==> src/rtl/seg7_scan_rx_if.sv <==
// Bundles the scanned 7-segment lines and the frame read-back handshake.
// The display side drives the master modport and the decoder sits on the slave modport.
interface seg7_scan_rx_if #(
  parameter int NDIG = 4
);
  logic [6:0]        seg;
  logic [NDIG-1:0]   dig_sel;
  logic              out_ready;
  logic              out_valid;
  logic [4*NDIG-1:0] bcd;
  logic              out_bad;
  logic              seq_err;
  logic              overrun;

  modport master (
    output seg, dig_sel, out_ready,
    input  out_valid, bcd, out_bad, seq_err, overrun
  );

  modport slave (
    input  seg, dig_sel, out_ready,
    output out_valid, bcd, out_bad, seq_err, overrun
  );
endinterface

==> src/rtl/seg7_scan_rx.sv <==
// Scanned 7-segment bus decoder: qualifies stable {seg, dig_sel} dwells, decodes
// them back to BCD and emits whole NDIG-digit frames on a valid/ready interface.
module seg7_scan_rx #(
  parameter int NDIG   = 4,
  parameter int STABLE = 3
) (
  input logic           clk,
  input logic           rst_n,
  seg7_scan_rx_if.slave bus
);
  localparam int IW = $clog2(NDIG + 1);

  typedef enum logic [1:0] {HUNT, SCAN, COMPLETE} state_t;

  state_t            r_state, w_next;
  logic [6:0]        r_seg;
  logic [NDIG-1:0]   r_sel;
  logic [3:0]        r_cnt;
  logic              r_cap;
  logic [IW-1:0]     r_idx;
  logic [4*NDIG-1:0] r_slots, r_bcd;
  logic              r_bad, r_valid, r_out_bad, r_seq_err, r_overrun;

  logic       w_same, w_onehot, w_is_d0, w_expect, w_illegal;
  logic [3:0] w_code;
  logic       w_start, w_store, w_abort, w_load, w_drop;

  function automatic logic [3:0] f_decode(input logic [6:0] p);
    case (p)
      7'h3F:   return 4'h0;
      7'h06:   return 4'h1;
      7'h5B:   return 4'h2;
      7'h4F:   return 4'h3;
      7'h66:   return 4'h4;
      7'h6D:   return 4'h5;
      7'h7D:   return 4'h6;
      7'h07:   return 4'h7;
      7'h7F:   return 4'h8;
      7'h6F:   return 4'h9;
      7'h00:   return 4'hF;
      default: return 4'hE;
    endcase
  endfunction

  assign w_same    = ({bus.seg, bus.dig_sel} == {r_seg, r_sel});
  assign w_code    = f_decode(r_seg);
  assign w_illegal = (w_code == 4'hE);
  assign w_onehot  = ((r_sel & (r_sel - NDIG'(1))) == '0);
  assign w_is_d0   = (r_sel == NDIG'(1));
  assign w_expect  = (r_sel == (NDIG'(1) << r_idx));

  // r_cap marks the edge where the dwell counter reaches STABLE; the FSM acts
  // on it one edge later while r_seg/r_sel still hold the captured pair.
  always_ff @(posedge clk) begin
    if (!rst_n) begin
      r_seg <= '0;
      r_sel <= '0;
      r_cnt <= '0;
      r_cap <= 1'b0;
    end else begin
      // NOTE: state registers use non-blocking assignments so every flop samples pre-edge values.
      r_seg <= bus.seg;
      r_sel <= bus.dig_sel;
      r_cap <= w_same && (r_cnt == 4'(STABLE - 1)) && (bus.dig_sel != '0);
      if (!w_same)                     r_cnt <= 4'd1;
      else if (r_cnt != 4'(STABLE))    r_cnt <= r_cnt + 4'd1;
    end
  end

  always_ff @(posedge clk) begin
    if (!rst_n) r_state <= HUNT;
    else        r_state <= w_next;
  end

  always_comb begin
    // NOTE: a default before the case keeps every path assigned, so no latch is inferred.
    w_next = r_state;
    case (r_state)
      HUNT:     if (r_cap && w_is_d0) w_next = SCAN;
      SCAN:     if (r_cap) begin
                  if (w_onehot && w_expect) begin
                    if (r_idx == IW'(NDIG - 1)) w_next = COMPLETE;
                  end else if (!w_is_d0) begin
                    w_next = HUNT;
                  end
                end
      COMPLETE: w_next = (r_cap && w_is_d0) ? SCAN : HUNT;
      default:  w_next = HUNT;
    endcase
  end

  always_comb begin
    w_start = 1'b0;
    w_store = 1'b0;
    w_abort = 1'b0;
    w_load  = 1'b0;
    w_drop  = 1'b0;
    case (r_state)
      HUNT:     w_start = r_cap && w_is_d0;
      SCAN:     if (r_cap) begin
                  if (w_onehot && w_expect) begin
                    w_store = 1'b1;
                  end else begin
                    w_abort = 1'b1;
                    w_start = w_is_d0;
                  end
                end
      COMPLETE: begin
                  w_load  = !r_valid || bus.out_ready;
                  w_drop  = !w_load;
                  w_start = r_cap && w_is_d0;
                end
      default:  ;
    endcase
  end

  always_ff @(posedge clk) begin
    if (!rst_n) begin
      // NOTE: the slot store is a handful of flops, reset so a stale frame can never leak out.
      r_slots   <= '0;
      r_idx     <= '0;
      r_bad     <= 1'b0;
      r_valid   <= 1'b0;
      r_bcd     <= '0;
      r_out_bad <= 1'b0;
      r_seq_err <= 1'b0;
      r_overrun <= 1'b0;
    end else begin
      r_seq_err <= w_abort;
      r_overrun <= w_drop;
      if (w_start) begin
        r_slots[3:0] <= w_code;
        r_bad        <= w_illegal;
        r_idx        <= IW'(1);
      end else if (w_store) begin
        for (int i = 0; i < NDIG; i++)
          if (r_idx == IW'(i)) r_slots[4*i +: 4] <= w_code;
        r_bad <= r_bad | w_illegal;
        r_idx <= r_idx + IW'(1);
      end
      if (w_load) begin
        r_valid   <= 1'b1;
        r_bcd     <= r_slots;
        r_out_bad <= r_bad;
      end else if (r_valid && bus.out_ready) begin
        r_valid <= 1'b0;
      end
    end
  end

  assign bus.out_valid = r_valid;
  assign bus.bcd       = r_bcd;
  assign bus.out_bad   = r_out_bad;
  assign bus.seq_err   = r_seq_err;
  assign bus.overrun   = r_overrun;
endmodule

==> src/flat_wrapper.sv <==
// flat-port wrapper written by rule: the top's interface ports become plain ports
module seg7_scan_rx_flat 
#(
  parameter int NDIG   = 4,
  parameter int STABLE = 3
)
  (clk, rst_n, bus_seg, bus_dig_sel, bus_out_ready, bus_out_valid, bus_bcd, bus_out_bad, bus_seq_err, bus_overrun);
  seg7_scan_rx_if #(.NDIG(NDIG)) bus_i ();
  input logic clk;
  input logic rst_n;
  input wire logic [$bits(bus_i.seg)-1:0] bus_seg;
  input wire logic [$bits(bus_i.dig_sel)-1:0] bus_dig_sel;
  input wire logic [$bits(bus_i.out_ready)-1:0] bus_out_ready;
  output wire logic [$bits(bus_i.out_valid)-1:0] bus_out_valid;
  output wire logic [$bits(bus_i.bcd)-1:0] bus_bcd;
  output wire logic [$bits(bus_i.out_bad)-1:0] bus_out_bad;
  output wire logic [$bits(bus_i.seq_err)-1:0] bus_seq_err;
  output wire logic [$bits(bus_i.overrun)-1:0] bus_overrun;
  assign bus_i.seg = bus_seg;
  assign bus_i.dig_sel = bus_dig_sel;
  assign bus_i.out_ready = bus_out_ready;
  assign bus_out_valid = bus_i.out_valid;
  assign bus_bcd = bus_i.bcd;
  assign bus_out_bad = bus_i.out_bad;
  assign bus_seq_err = bus_i.seq_err;
  assign bus_overrun = bus_i.overrun;
  seg7_scan_rx #(.NDIG(NDIG), .STABLE(STABLE)) u_core (.clk(clk), .rst_n(rst_n), .bus(bus_i));
endmodule
==> config.mk <==
export PLATFORM = asap7
export DESIGN_NAME = seg7_scan_rx_flat
export DESIGN_NICKNAME = d
export VERILOG_FILES = /design/src/rtl/seg7_scan_rx_if.sv /design/src/rtl/seg7_scan_rx.sv /design/src/flat_wrapper.sv
export SDC_FILE = /design/constraint.sdc
export NUM_CORES = 1
export LEC_CHECK = 0
export BUFFER_PORTS_ARGS = -buffer_cell BUFx2_ASAP7_75t_R
export CORE_ASPECT_RATIO = 0.6
export CORE_MARGIN = 2
export CORE_UTILIZATION = 40
export CORNER = TC
export DETAILED_ROUTE_END_ITERATION = 12
export PLACE_DENSITY = 0.66
export SKIP_LAST_GASP = 1
export SLEW_MARGIN = 40
export SYNTH_ARGS = -nofsm -noshare
export SYNTH_HDL_FRONTEND = slang
export SYNTH_SLANG_ARGS = --single-unit
==> constraint.sdc <==
# times in ps, capacitances in fF
create_clock -name clk -period 420 [get_ports clk]
set_input_delay 21 -clock clk [delete_from_list [all_inputs] [get_ports clk]]
set_output_delay 21 -clock clk [all_outputs]
set_load 5 [all_outputs]
Word-level counts from Yosys, hierarchy flattened
Cells that the tools add are included.
{"block": "op_classes", "n_reduce_logical": 26, "n_bitwise": 4, "n_shift": 1, "muxes": 27, "n_addsub": 3, "eq_ne": 26}
{"operator": "7-bit equality test, second input constant", "count": 7}
{"operator": "4-bit case mux with 11 select lines", "count": 1}
{"operator": "1-bit two-way mux", "count": 16}
{"operator": "7-bit by 3-bit equality test with 1-bit output, second input constant", "count": 2}
{"operator": "4-bit two-way mux", "count": 3}
{"operator": "3-bit AND reduction", "count": 4}
{"operator": "11-bit equality test", "count": 1}
{"operator": "2-bit two-way mux", "count": 5}
{"operator": "7-bit by 6-bit equality test with 1-bit output, second input constant", "count": 1}
{"operator": "7-bit logical NOT", "count": 1}
{"operator": "3-bit by 2-bit equality test with 1-bit output, second input constant", "count": 2}
{"operator": "3-bit inequality test, second input constant", "count": 2}
{"operator": "2-bit case mux with 3 select lines", "count": 1}
{"operator": "2-bit AND reduction", "count": 3}
{"operator": "2-bit nonzero test", "count": 3}
{"operator": "1-bit logical AND", "count": 5}
{"operator": "4-bit by 1-bit adder with 4-bit output, second input constant", "count": 1}
{"operator": "4-bit AND", "count": 1}
{"operator": "4-bit by 1-bit equality test with 1-bit output, second input constant", "count": 1}
{"operator": "4-bit by 2-bit equality test with 1-bit output, second input constant", "count": 1}
{"operator": "4-bit equality test", "count": 1}
{"operator": "4-bit equality test, second input constant", "count": 1}
{"operator": "4-bit logical NOT", "count": 1}
{"operator": "2-bit by 1-bit inequality test with 1-bit output, second input constant", "count": 2}
{"operator": "other kinds (18)", "count": 21}
{"block": "word_totals", "register_bits": 58, "inputBits": 14, "out_inout_bits": 20}

Longest topological paths before layout
Gate-level depths: netlist of run 1.
{"block": "logic_depth", "depth_word": 9, "depth_mapped": 8, "depth_no_buf": 7}

Worst setup path before layout of run 1
Ideal clock, no wire load.
{"block": "synth_path", "kind": "reg2reg", "from": "register u_core.r_idx[2]", "to": "register u_core.r_slots[4]", "t_arrival_ps": 303.2, "synth_period_minus_slack_ps": 323.3, "n_path_buf": 1, "required_time_ps": 399.9, "path_stages_with_launch": 9, "path_slack_ps": 96.7, "setup_ps": 20.1, "path_cell_list": "DFFHQNx1 NAND2x1 OR3x1 AO21x1 AO221x2 OR3x1 BUFx2 NAND2x1 OA211x2"}
{"block": "synth_between", "elab_chain_cells": 8}
{"item": "from (decl)", "line_no": "seg7_scan_rx.sv:20", "source": "logic [IW-1:0] r_idx;"}
{"item": "from (signal assigned)", "line_no": "seg7_scan_rx.sv:139", "source": "r_idx <= r_idx + IW'(1);"}
{"item": "1-bit by 3-bit left shift with 4-bit output", "line_no": "seg7_scan_rx.sv:50", "source": "assign w_expect = (r_sel == (NDIG'(1) << r_idx));"}
{"item": "4-bit equality test", "line_no": "seg7_scan_rx.sv:50"}
{"item": "1-bit logical AND", "line_no": "seg7_scan_rx.sv:101", "source": "if (w_onehot && w_expect) begin"}
{"item": "1-bit two-way mux", "line_no": "seg7_scan_rx.sv:101"}
{"item": "1-bit two-way mux", "line_no": "seg7_scan_rx.sv:100", "source": "SCAN: if (r_cap) begin"}
{"item": "1-bit case mux with 2 select lines", "line_no": "seg7_scan_rx.sv:98", "source": "case (r_state)"}
{"item": "1-bit inverter (no source line)"}
{"item": "3-bit AND reduction (no source line) *"}
{"item": "to (signal, indexed assignment)", "line_no": "seg7_scan_rx.sv:137", "source": "if (r_idx == IW'(i)) r_slots[4*i +: 4] <= w_code;"}
{"item": "to (decl)", "line_no": "seg7_scan_rx.sv:21", "source": "logic [4*NDIG-1:0] r_slots, r_bcd;"}
Every way passes the cells marked *; elsewhere a longest branch is shown, timed or not.
A chain may end at the register's enable or synchronous reset.

Worst setup path in the final report of run 1
{"block": "layout_path", "from": "register u_core.r_idx[2]", "to": "register u_core.r_slots[1]"}
{"block": "layout_between", "elab_chain_cells": 8}
{"item": "1-bit by 3-bit left shift with 4-bit output", "line_no": "seg7_scan_rx.sv:50"}
{"item": "4-bit equality test", "line_no": "seg7_scan_rx.sv:50"}
{"item": "1-bit logical AND", "line_no": "seg7_scan_rx.sv:101"}
{"item": "1-bit two-way mux", "line_no": "seg7_scan_rx.sv:101"}
{"item": "1-bit two-way mux", "line_no": "seg7_scan_rx.sv:100"}
{"item": "1-bit case mux with 2 select lines / 1-bit two-way mux (equally long branches)", "line_no": "seg7_scan_rx.sv:98"}
{"item": "2-bit nonzero test (no source line)"}
{"item": "2-bit AND reduction (no source line)"}
{"item": "to (signal assigned)", "line_no": "seg7_scan_rx.sv:132", "source": "r_slots[3:0] <= w_code;"}
{"item": "to (signal, indexed assignment)", "line_no": "seg7_scan_rx.sv:137"}
Parallel ways exist; a longest one is shown, timed or not.

==> results by group, run 1 <==
Min path
  – Worst Hold Depth: 4
  – Min-delay worst type: input port to flop

Clock tree
  – Clock Pin Slew Worst Setup and Hold Paths: 20 ps
  – Worst-Skew Late Latency: 62 ps
  – # H-tree levels: 3
  – TritonCTS clock tree: built
  – Clk buf depth: 2
  – TritonCTS Buffers: 9
  – Post-CTS Setup Inserts: 0
  – Clock Root Buffer: BUFx4
  – # clock sinks: 58
  – CTS-repair resized insts: 0

Drt
  – Routed via count divided by cell count: 6.61
  – Vias: 2,737
  – Detailed Route Iter0 Violations: 108
  – Final ANT Viol Nets: 0
  – Routed WL: 714 um
  – Drt drc: 0
  – DRT Pass-1 Iters: 5
  – Wire per inst: 1.72 um

Yosys
  – Ys Warns: 1
  – Synth area leaders: DFFHQNx1 (43%), OA211x2 (10%), NAND2x1 (8.4%)
  – Cells after synthesis: 305
  – Top-area cell type share of the netlist area: 42.6%
  – Sequential share of the synthesized area: 42.6%
  – XOR/XNOR Fraction of Synth Area: 5.69%
  – Post-synthesis cell area: 39.7 um^2
  – Library cells used by synthesis: 32
  – Area leader, netlist: DFFHQNx1
  – Synthesized Nets: 319
  – Compound-cell area share of the yosys netlist: 19.0%
  – Syn Area/Cell: 0.130 um^2
  – Simple-gate share of the synthesized area: 24.3%
  – Number of synthesized register bits: 58
  – Post-synthesis adder-cell area fraction: 0%
  – Largest family of logic cells by synthesized area: simple AND/OR/NAND/NOR gates

Power and ir drop
  – Total power: 343 uW
  – Pleak: 0.0440 uW
  – Worst vdd ir: 1.73 mV
  – PD cells: 7430 nW/um^2

Die
  – Die Area: 198 um^2
  – Die Wd: 16.9 um
  – Initial Utilization: 42.6%
  – Core area: 93.3 um^2
  – I/O pins: 34
  – Die Height: 11.7 um
  – Row Count: 27

Timing
  – RSZ-0062 raised after global routing: false
  – Fin crit period: 348 ps
  – Tcrit/Tclk final: 82.8%
  – Worst slew pin tran: 177 ps
  – Final Skew: 4.30 ps
  – Final setup viols: 0
  – Final count of pins violating max slew: 0
  – Max Fclk: 2880 MHz
  – Setup TNS: 0 ps
  – Worst relative slew slack: 44.6%
  – Final hold violations: 0

Final layout
  – Design area: 46.1 um^2
  – # diodes: 0
  – Seq. cell area: 16.9 um^2
  – # fillers: 506
  – Most frequent cells in the layout: DFFHQNx1 (58), BUFx2 (57), INVx1 (43), NAND2x1 (38), OA211x2 (35)
  – # nets final: 369
  – Proportion of layout cells with a drive suffix above 1: 43.3%
  – Area Overhead vs Synth: 16.2%
  – Most common cell after layout, fill and taps aside: DFFHQNx1
  – Multi-input logic area: 19.4 um^2

Run
  – Max Cap Viol: 0

Critical path
  – Worst Setup End Kind: flop
  – Worst R2R Setup Slack: 72 ps
  – Worst reg2reg path depth: 7
  – Worst EP required: 469 ps
  – Crit path cell chain: NAND2x1 > OR3x1 > AO21x1 > AOI221x1 > AOI221x1 > NAND2x1 > OA211x2
  – Arrival time at the worst endpoint: 397 ps
  – Critical path class: flop to flop
  – Crit path launch type: flop
  – Max FO, Critical Path: 8
  – Delay of the slowest critical-path stage: 82 ps
  – Slowest CP cell: DFFHQNx1

GRT
  – GRT Util Overall: 4.43%
  – Pin count of the biggest net entering global routing: 58
  – Grt total ovfl: 0
  – Vias in the first global route: 2,366
  – Global-route wire length before repair: 1.13 mm

Placed design
  – Detailed placer's ending HPWL: 504 um
  – Gpl congestion: 0.580
  – Cell Area, Placed: 42.4 um^2
  – Port buffer count: 33

Status
  – Status: complete, no violations
[sequential cells by signal, summed over array words and instances (netlist names)]
name and count:
u_core.r_bad 1, u_core.bus.out_valid 1, u_core.bus.overrun 1, u_core.bus.out_bad 1, u_core.r_sel 4, u_core.r_cap 1, u_core.bus.seq_err 1, u_core.bus.bcd 16
u_core.r_seg 7, u_core.r_cnt 4, u_core.r_slots 16, u_core.r_state 2, u_core.r_idx 3
[report_power, final]
group / internal [uW] / total [uW] / leakage [uW] / switching, uW
Combinational: 13.5 / 23.3 / 0.0284 / 9.85
Clock: 90.3 / 152 / 0.00276 / 61.5
Sequential: 164 / 168 / 0.0128 / 3.80
[repair_timing]
action	in CTS	in global routing
endpoints found under the setup margin	0	0
endpoints found under the hold margin	13	0
hold buffers	23	0
[cell families (layout without fill, tap and decap cells)]
logic type | Yosys count | count (layout)
and+or+nand+nor | 106 | 106
buffers and inverters | 62 | 117
xor gates and xnor gates | 14 | 14
DFF | 58 | 58
AOI/OAI and AO/OA | 65 | 65
[final cells by class]
class / count / share of cell area (%)
tap: 54 / 3.41
sequential: 58 / 36.7
timing repair buffer: 56 / 8.85
clock inverter: 2 / 0.316
multi-input combinational: 185 / 42.1
inverter: 45 / 4.39
clock buffer: 14 / 4.23
[Yosys cell counts]
| library cell | n |
|---|---|
| AND4x1 | 7 |
| OR2x2 | 3 |
| INVx4 | 1 |
| OR5x1 | 3 |
| OR4x2 | 1 |
| AND3x1 | 11 |
| AO221x2 | 1 |
| NOR2x1 | 6 |
| XNOR2x1 | 1 |
| XNOR2x2 | 1 |
| XOR2x2 | 12 |
| INVx2 | 1 |
| AO32x1 | 2 |
| NAND2x1 | 38 |
| OA21x2 | 10 |
| DFFHQNx1 | 58 |
| AO22x1 | 1 |
| OR3x1 | 11 |
| INVx1 | 43 |
| BUFx2 | 14 |
| OAI21x1 | 1 |
| AND5x1 | 1 |
| BUFx3 | 2 |
| AND2x2 | 18 |
| AOI21x1 | 5 |
| BUFx4f | 1 |
| OR2x4 | 1 |
| AOI221x1 | 2 |
| AO21x1 | 6 |
| OR4x1 | 6 |
| AOI22x1 | 2 |
| OA211x2 | 35 |
[routing by layer]
metal	wire length (um)	up-vias	track usage, %
M7	0	-	0
M6	0	0	0
M5	23	0	1.61
M4	69	28	2.22
M3	283	152	6.92
M2	338	1428	11.1
M1	-	1129	-
[critical path, delay by kind of cell (launching register included)]
kind / cells / cell delay [ps]
compound gates: 4 / 164
simple gates: 3 / 87
flops: 1 / 82
[worst paths after layout]
| check | startpoint | end |
|---|---|---|
| worst max register to register | u_core.r_idx[2]$_SDFFE_PP0P_ | u_core.r_slots[1]$_SDFFE_PN0P_ |
| worst min register to register | u_core.r_bad$_SDFFE_PN0P_ | u_core.r_bad$_SDFFE_PN0P_ |
| worst max-delay path | u_core.r_idx[2]$_SDFFE_PP0P_ | u_core.r_slots[1]$_SDFFE_PN0P_ |
| worst min-delay path | bus_out_ready | u_core.bus.overrun$_SDFF_PN0_ |
[metrics by stage]
| stage | std cells | util [%] | hold WS (ps) | setup WS [ps] |
|---|---|---|---|---|
| finish | 414 | 49.5 | 2.63 | 72.3 |
| CTS | 414 | 49.5 | 0.588 | 77.5 |
| global placement | 375 | 45.4 | 48.2 | 85.8 |
| global route | 414 | 49.5 | 1.26 | 62.9 |
| floorplan | 305 | - | 28.0 | 96.7 |
| detailed placement | 375 | 45.4 | 48.3 | 75.9 |
Note: power is estimated with default switching activity, not from simulation.
==> inputs of run 2 (changes only) <==
--- a/config.mk
+++ b/config.mk
@@ -11,7 +11,7 @@
 export CORE_UTILIZATION = 40
 export CORNER = TC
 export DETAILED_ROUTE_END_ITERATION = 12
-export PLACE_DENSITY = 0.66
+export PLACE_DENSITY = 0.68
 export SKIP_LAST_GASP = 1
 export SLEW_MARGIN = 40
 export SYNTH_ARGS = -nofsm -noshare
==> constraint.sdc (replaced) <==
# times in ps, capacitances in fF
create_clock -name clk -period 290 [get_ports clk]
set_input_delay 14.5 -clock clk [delete_from_list [all_inputs] [get_ports clk]]
set_output_delay 14.5 -clock clk [all_outputs]
set_load 5 [all_outputs]
==> results by group, run 2 (same netlist as run 1, synthesis figures left out) <==
Final layout
  – Area Overhead vs Synth: 25.0%
  – # fillers: 485 (-4.2%)
  – Most common cell after layout, fill and taps aside: BUFx2
  – Most frequent cells in the layout: BUFx2 (58), DFFHQNx1 (57), INVx1 (43), NAND2x1 (38), OA211x2 (35)
  – Multi-input logic area: 19.5 um^2 (+0.45%)
  – Proportion of layout cells with a drive suffix above 1: 49.5% (+6.2 points)
  – # diodes: 0 (unchanged)
  – Seq. cell area: 16.9 um^2 (about the same)
  – # nets final: 408 (+11%)

Power and ir drop
  – Internal power: 377 uW (+41%)
  – Combinational group share of total power: 8.9% (+2.1 points)
  – Pleak: 0.0511 uW (+16%)
  – Worst vdd ir: 2.51 mV (+45%)
  – Psw: 102 uW (+36%)
  – Clk network pwr share: 40.9% (-3.4 points)
  – Seq pwr share: 50.3% (+1.4 points)
  – Sw frac: 21.4% (-0.54 points)
  – PD cells: 9660 nW/um^2 (+30%)

Clock tree
  – # clock sinks: 58 (unchanged)
  – # H-tree levels: 3 (unchanged)
  – TritonCTS clock tree: built
  – Clock Root Buffer: BUFx4
  – Worst-Skew Late Latency: 61 ps (about the same)
  – Clk buf depth: 2 (unchanged)
  – TritonCTS Buffers: 9 (unchanged)
  – Clock Pin Slew Worst Setup and Hold Paths: 19 ps (about the same)

Critical path
  – Worst R2R Setup Slack: -16 ps (-88 ps)
  – Worst r2r src: u_core.r_idx[1]$_SDFFE_PP0P_
  – Delay of the slowest critical-path stage: 72 ps (-9 ps)
  – Crit path capture: u_core.r_slots[14]$_SDFFE_PN0P_
  – Worst EP required: 345 ps (-123 ps)
  – Reg-to-reg endpoint: u_core.r_slots[14]$_SDFFE_PN0P_
  – Setup crit start: u_core.r_idx[1]$_SDFFE_PP0P_
  – Crit path cell chain: NAND2x1 > OR3x1 > AO21x1 > AO221x2 > OR3x1 > OR3x1 > OA211x2
  – CP delay by family, top: simple AND/OR/NAND/NOR gates
  – Worst reg2reg path depth: 7 (unchanged)
  – Most frequent CP cell: OR3x1
  – Max FO, Critical Path: 6 (-2)
  – Levels on crit path: 7 (unchanged)
  – CP bufs+invs: 0 (unchanged)
  – Crit path launch type: flop
  – Worst Setup End Kind: flop
  – Slowest CP cell: DFFHQNx1
  – Arrival time at the worst endpoint: 361 ps (-35 ps)
  – Critical path class: flop to flop

Die
  – Initial Utilization: 42.6% (unchanged)
  – Die Wd: 16.9 um (unchanged)
  – Die Area: 198 um^2 (unchanged)
  – I/O pins: 34 (unchanged)
  – Die Height: 11.7 um (unchanged)
  – Row Count: 27 (unchanged)
  – Core area: 93.3 um^2 (unchanged)

Drt
  – WL M3: 313 um (+11%)
  – Drt drc: 0 (unchanged)
  – Routed M2 length: 337 um (-0.30%)
  – Vias: 2,892 (+5.7%)
  – Routed WL: 735 um (+2.9%)
  – Detailed Route Iter0 Violations: 80 (-26%)
  – DR WL M4: 65 um (-5.8%)
  – Wire per inst: 1.63 um (-5.7%)
  – Final ANT Viol Nets: 0 (unchanged)
  – Routed via count divided by cell count: 6.40 (-3.2%)
  – DRT Pass-1 Iters: 4 (-1)

Timing
  – Fin crit period: 306 ps (-41.8 ps)
  – Tcrit/Tclk final: 106% (+23 points)
  – Worst relative slew slack: 59.9% (+15 points)
  – Final setup viols: 20 (+20)
  – Setup WS post-layout: -16.0 ps (-88.2 ps)
  – Worst slew pin tran: 128 ps (-49.0 ps)
  – Final count of pins violating max slew: 0 (unchanged)
  – RSZ-0062 raised after global routing: true
  – Final Skew: 3.23 ps (-1.07 ps)
  – Final hold violations: 0 (unchanged)
  – Max Fclk: 3270 MHz (+14%)
  – Setup TNS: -159 ps (-159 ps)

Placed design
  – Port buffer count: 33 (unchanged)
  – Gpl congestion: 0.561 (-3.2%)
  – Worst slack at placement: -20.5 ps (-96.5 ps)
  – Detailed placer's ending HPWL: 552 um (+9.5%)

GRT
  – GRT Util Overall: 4.64% (+0.21 points)
  – Vias in the first global route: 2,576 (+8.9%)
  – Global-route wire length before repair: 1.19 mm (+6.0%)
  – Grt total ovfl: 0 (unchanged)
  – Pin count of the biggest net entering global routing: 43 (-26%)

Min path
  – Hold path startpoint: bus_seg[2]
  – Min-delay worst type: input port to flop

Status
  – Status: complete, but fails checks
  – Violated checks: negative setup slack

Run
  – Max Cap Viol: 0 (unchanged)
[run 2: worst min path at each step]
stage                                  to  slack (ps)  cells past startpoint
6_report       u_core.r_seg[2]$_SDFF_PN0_          10                      4
3_3_place_gp   u_core.r_seg[2]$_SDFF_PN0_          41                      2
4_1_cts        u_core.r_seg[2]$_SDFF_PN0_           7                      4
3_5_place_dp   u_core.r_seg[2]$_SDFF_PN0_          42                      2
2_1_floorplan  u_core.r_seg[0]$_SDFF_PN0_          22                      1
5_1_grt        u_core.r_seg[2]$_SDFF_PN0_           7                      4
[run 2: power by group through the flow]
stage | Sequential (uW) | Clock, uW | Combinational, uW
floorplan | 249 | 0 | 26.5
global placement | 250 | 0 | 36.6
detailed placement | 250 | 0 | 36.9
CTS | 241 | 198 | 42.5
global route | 241 | 205 | 44.7
finish | 241 | 196 | 42.4
[run 2: repair_timing]
item                       4_1_cts  5_1_grt
setup endpoints to repair       20       21
pin swaps                       10        2
setup buffers                    1        0
gates resized for setup          3        0
hold buffers                    24        0
hold endpoints to repair        13        0
[run 2: cell type report]
| cell class | count | share of cell area (%) |
|---|---|---|
| multi-input cells | 185 | 39.4 |
| flip-flops and latches | 58 | 34.1 |
| repair buffers | 95 | 15.5 |
| inverters | 45 | 4.08 |
| clock buffers | 15 | 3.70 |
| well taps | 54 | 3.17 |
[run 2: worst min-delay path, stage by stage]
cell    delay, ps
BUFx2          15
BUFx2          19
BUFx2          18
AND2x2         19
[run 2: metrics by stage]
step	cell area [um^2]	total power [uW]	hold slack [ps]	cells	utilization [%]
floorplan	39.8	275	21.5	305	-
global placement	45.9	287	41.3	412	49.1
detailed placement	45.9	287	41.6	412	49.1
CTS	49.6	482	7.38	452	53.2
global route	49.6	491	7.43	452	53.2
finish	49.6	479	9.88	452	53.2
[run 2: metal layers]
| layer | share of wire (%) | track usage (%) | vias up |
|---|---|---|---|
| M5 | 2.4 | 1.34 | 0 |
| M2 | 46 | 11.1 | 1522 |
| M4 | 8.8 | 2.36 | 23 |
| M1 | - | - | 1206 |
| M7 | 0 | 0 | - |
| M6 | 0 | 0 | 0 |
| M3 | 43 | 7.94 | 141 |
==> inputs of run 3 (changes only) <==
==> constraint.sdc (replaced) <==
# times in ps, capacitances in fF
create_clock -name clk -period 270 [get_ports clk]
set_input_delay 13.5 -clock clk [delete_from_list [all_inputs] [get_ports clk]]
set_output_delay 13.5 -clock clk [all_outputs]
set_load 5 [all_outputs]
==> results by group, run 3 (same netlist as run 1, synthesis figures left out) <==
Status
  – Status: complete, but fails checks
  – Violated checks: negative setup slack

GRT
  – Global-route wire length before repair: 1.22 mm (+2.1%)
  – GRT Util Overall: 4.80% (+0.15 points)
  – Pin count of the biggest net entering global routing: 41 (-4.7%)
  – Grt total ovfl: 0 (unchanged)
  – Vias in the first global route: 2,708 (+5.1%)

Power and ir drop
  – Seq pwr share: 50.8% (+0.5 points)
  – Combinational group share of total power: 9.6% (+0.7 points)
  – PD cells: 9990 nW/um^2 (+3.4%)
  – Internal power: 396 uW (+5.2%)
  – Pleak: 0.0535 uW (+4.7%)
  – Worst vdd ir: 2.70 mV (+7.7%)
  – Clk network pwr share: 39.7% (-1.2 points)
  – Total power: 509 uW (+6.1%)
  – Sw frac: 22.1% (+0.72 points)
  – Psw: 112 uW (+9.7%)

Timing
  – Fin crit period: 308 ps (+1.83 ps)
  – Final count of pins violating max slew: 0 (unchanged)
  – Worst relative slew slack: 59.5% (-0.44 points)
  – Final hold violations: 0 (unchanged)
  – Setup WS post-layout: -37.8 ps (-21.8 ps)
  – RSZ-0062 raised after global routing: true
  – Minimum hold slack: 8.65 ps (-1.24 ps)
  – Worst slew pin tran: 130 ps (+1.41 ps)
  – Max Fclk: 3250 MHz (-0.60%)
  – Tcrit/Tclk final: 114% (+8.5 points)
  – Final Skew: 3.33 ps (+0.101 ps)
  – Final setup viols: 22 (+10%)

Min path
  – Min-delay worst type: input port to flop
  – Worst Hold Depth: 4 (unchanged)

Run
  – Max Cap Viol: 0 (unchanged)

Drt
  – Routed via count divided by cell count: 6.29 (-1.7%)
  – DRT Pass-1 Iters: 4 (unchanged)
  – Final ANT Viol Nets: 0 (unchanged)
  – Wire per inst: 1.60 um (-1.4%)
  – Drt drc: 0 (unchanged)
  – Detailed Route Iter0 Violations: 89 (+11%)
  – Vias: 2,943 (+1.8%)
  – Routed WL: 750 um (+2.0%)

Critical path
  – CP delay by family, top: simple AND/OR/NAND/NOR gates
  – Worst Setup End Kind: flop
  – Arrival time at the worst endpoint: 363 ps (+2 ps)
  – Worst reg2reg path depth: 7 (unchanged)
  – Critical path class: flop to flop
  – Worst EP required: 326 ps (-20 ps)
  – Max FO, Critical Path: 5 (-1)
  – Delay of the slowest critical-path stage: 73 ps (about the same)
  – Crit path launch type: flop
  – Most frequent CP cell: OR3x1
  – Levels on crit path: 7 (unchanged)
  – CP bufs+invs: 1 (+1)
  – Crit path cell chain: INVx4 > OR3x1 > OR3x1 > AO221x2 > OR3x1 > OR3x1 > OA211x2
  – Slowest CP cell: DFFHQNx2

Placed design
  – Cell Area, Placed: 46.7 um^2 (+1.8%)
  – Dpl cells: 422 (+2.4%)
  – Detailed placer's ending HPWL: 569 um (+3.1%)
  – Gpl congestion: 0.547 (-2.5%)
  – Port buffer count: 33 (unchanged)

Clock tree
  – # H-tree levels: 3 (unchanged)
  – # clock sinks: 58 (unchanged)
  – Clk buf depth: 2 (unchanged)
  – TritonCTS Buffers: 9 (unchanged)
  – Clock Root Buffer: BUFx4
  – Clock Pin Slew Worst Setup and Hold Paths: 20 ps (about the same)
  – Worst-Skew Late Latency: 61 ps (about the same)
  – TritonCTS clock tree: built

Final layout
  – Area Overhead vs Synth: 28.3%
  – Most common cell after layout, fill and taps aside: BUFx2
  – # diodes: 0 (unchanged)
  – # nets final: 423 (+3.7%)
  – Design area: 50.9 um^2 (+2.6%)
  – Proportion of layout cells with a drive suffix above 1: 51.7% (+2.2 points)
  – # fillers: 478 (-1.4%)
  – Most frequent cells in the layout: BUFx2 (58), DFFHQNx1 (57), BUFx3 (49), INVx1 (43), NAND2x1 (37)
  – Fin cells: 468 (+3.5%)

Die
  – Die Wd: 16.9 um (unchanged)
  – Die Area: 198 um^2 (unchanged)
  – Core area: 93.3 um^2 (unchanged)
  – Row Count: 27 (unchanged)
  – Die Height: 11.7 um (unchanged)
  – Initial Utilization: 42.6% (unchanged)
  – I/O pins: 34 (unchanged)
[run 3: metal layers]
layer	track usage, %	wire length [um]
M5	1.50	21
M3	8.02	314
M6	0	0
M4	2.60	69
M7	0	0
M2	11.4	344
[run 3: worst paths after layout]
path	startpoint	slack (ps)	to
max reg2reg	u_core.r_idx[2]$_SDFFE_PP0P_	-38	u_core.r_slots[13]$_SDFFE_PN0P_
min	bus_seg[4]	9	u_core.r_seg[4]$_SDFF_PN0_
max	u_core.r_idx[2]$_SDFFE_PP0P_	-38	u_core.r_slots[13]$_SDFFE_PN0P_
min reg2reg	u_core.r_bad$_SDFFE_PN0P_	75	u_core.r_bad$_SDFFE_PN0P_
[run 3: tightest hold or removal path: stages]
cell and delay [ps]:
BUFx2 15, BUFx2 19, BUFx2 18, AND2x2 19
[run 3: power by group through the flow]
| stage | registers (uW) | logic, uW | clock network [uW] |
|---|---|---|---|
| after floorplan | 267 | 28.4 | 0 |
| after global placement | 268 | 41.2 | 0 |
| after detailed placement | 268 | 41.4 | 0 |
| after CTS | 258 | 48.0 | 205 |
| after global routing | 258 | 50.9 | 213 |
| final | 258 | 48.6 | 202 |
[run 3: through the flow]
stage | setup WS, ps | setup TNS (ps) | utilization (%)
detailed placement | -38.4 | -593 | 50.0
finish | -37.8 | -553 | 54.6
global placement | -32.8 | -506 | 50.0
CTS | -33.1 | -535 | 54.2
floorplan | -48.4 | -707 | -
global route | -42.6 | -686 | 54.6
[run 3: area by class of cell]
cell class / instances / area (um^2) / area share, %
clock buffers: 16 / 1.78 / 3.49
multi-input cells: 185 / 19.6 / 38.5
well taps: 54 / 1.57 / 3.09
repair buffers: 110 / 9.03 / 17.7
flip-flops and latches: 58 / 16.9 / 33.2
inverters: 45 / 2.03 / 3.98
[run 3: timing repair]
| action | in CTS | in global routing |
|---|---|---|
| endpoints found under the hold margin | 13 | 0 |
| pin swaps | 7 | 12 |
| setup buffers | 4 | 2 |
| hold buffers | 24 | 0 |
| setup endpoints to repair | 22 | 23 |
| gates resized for setup | 1 | 4 |
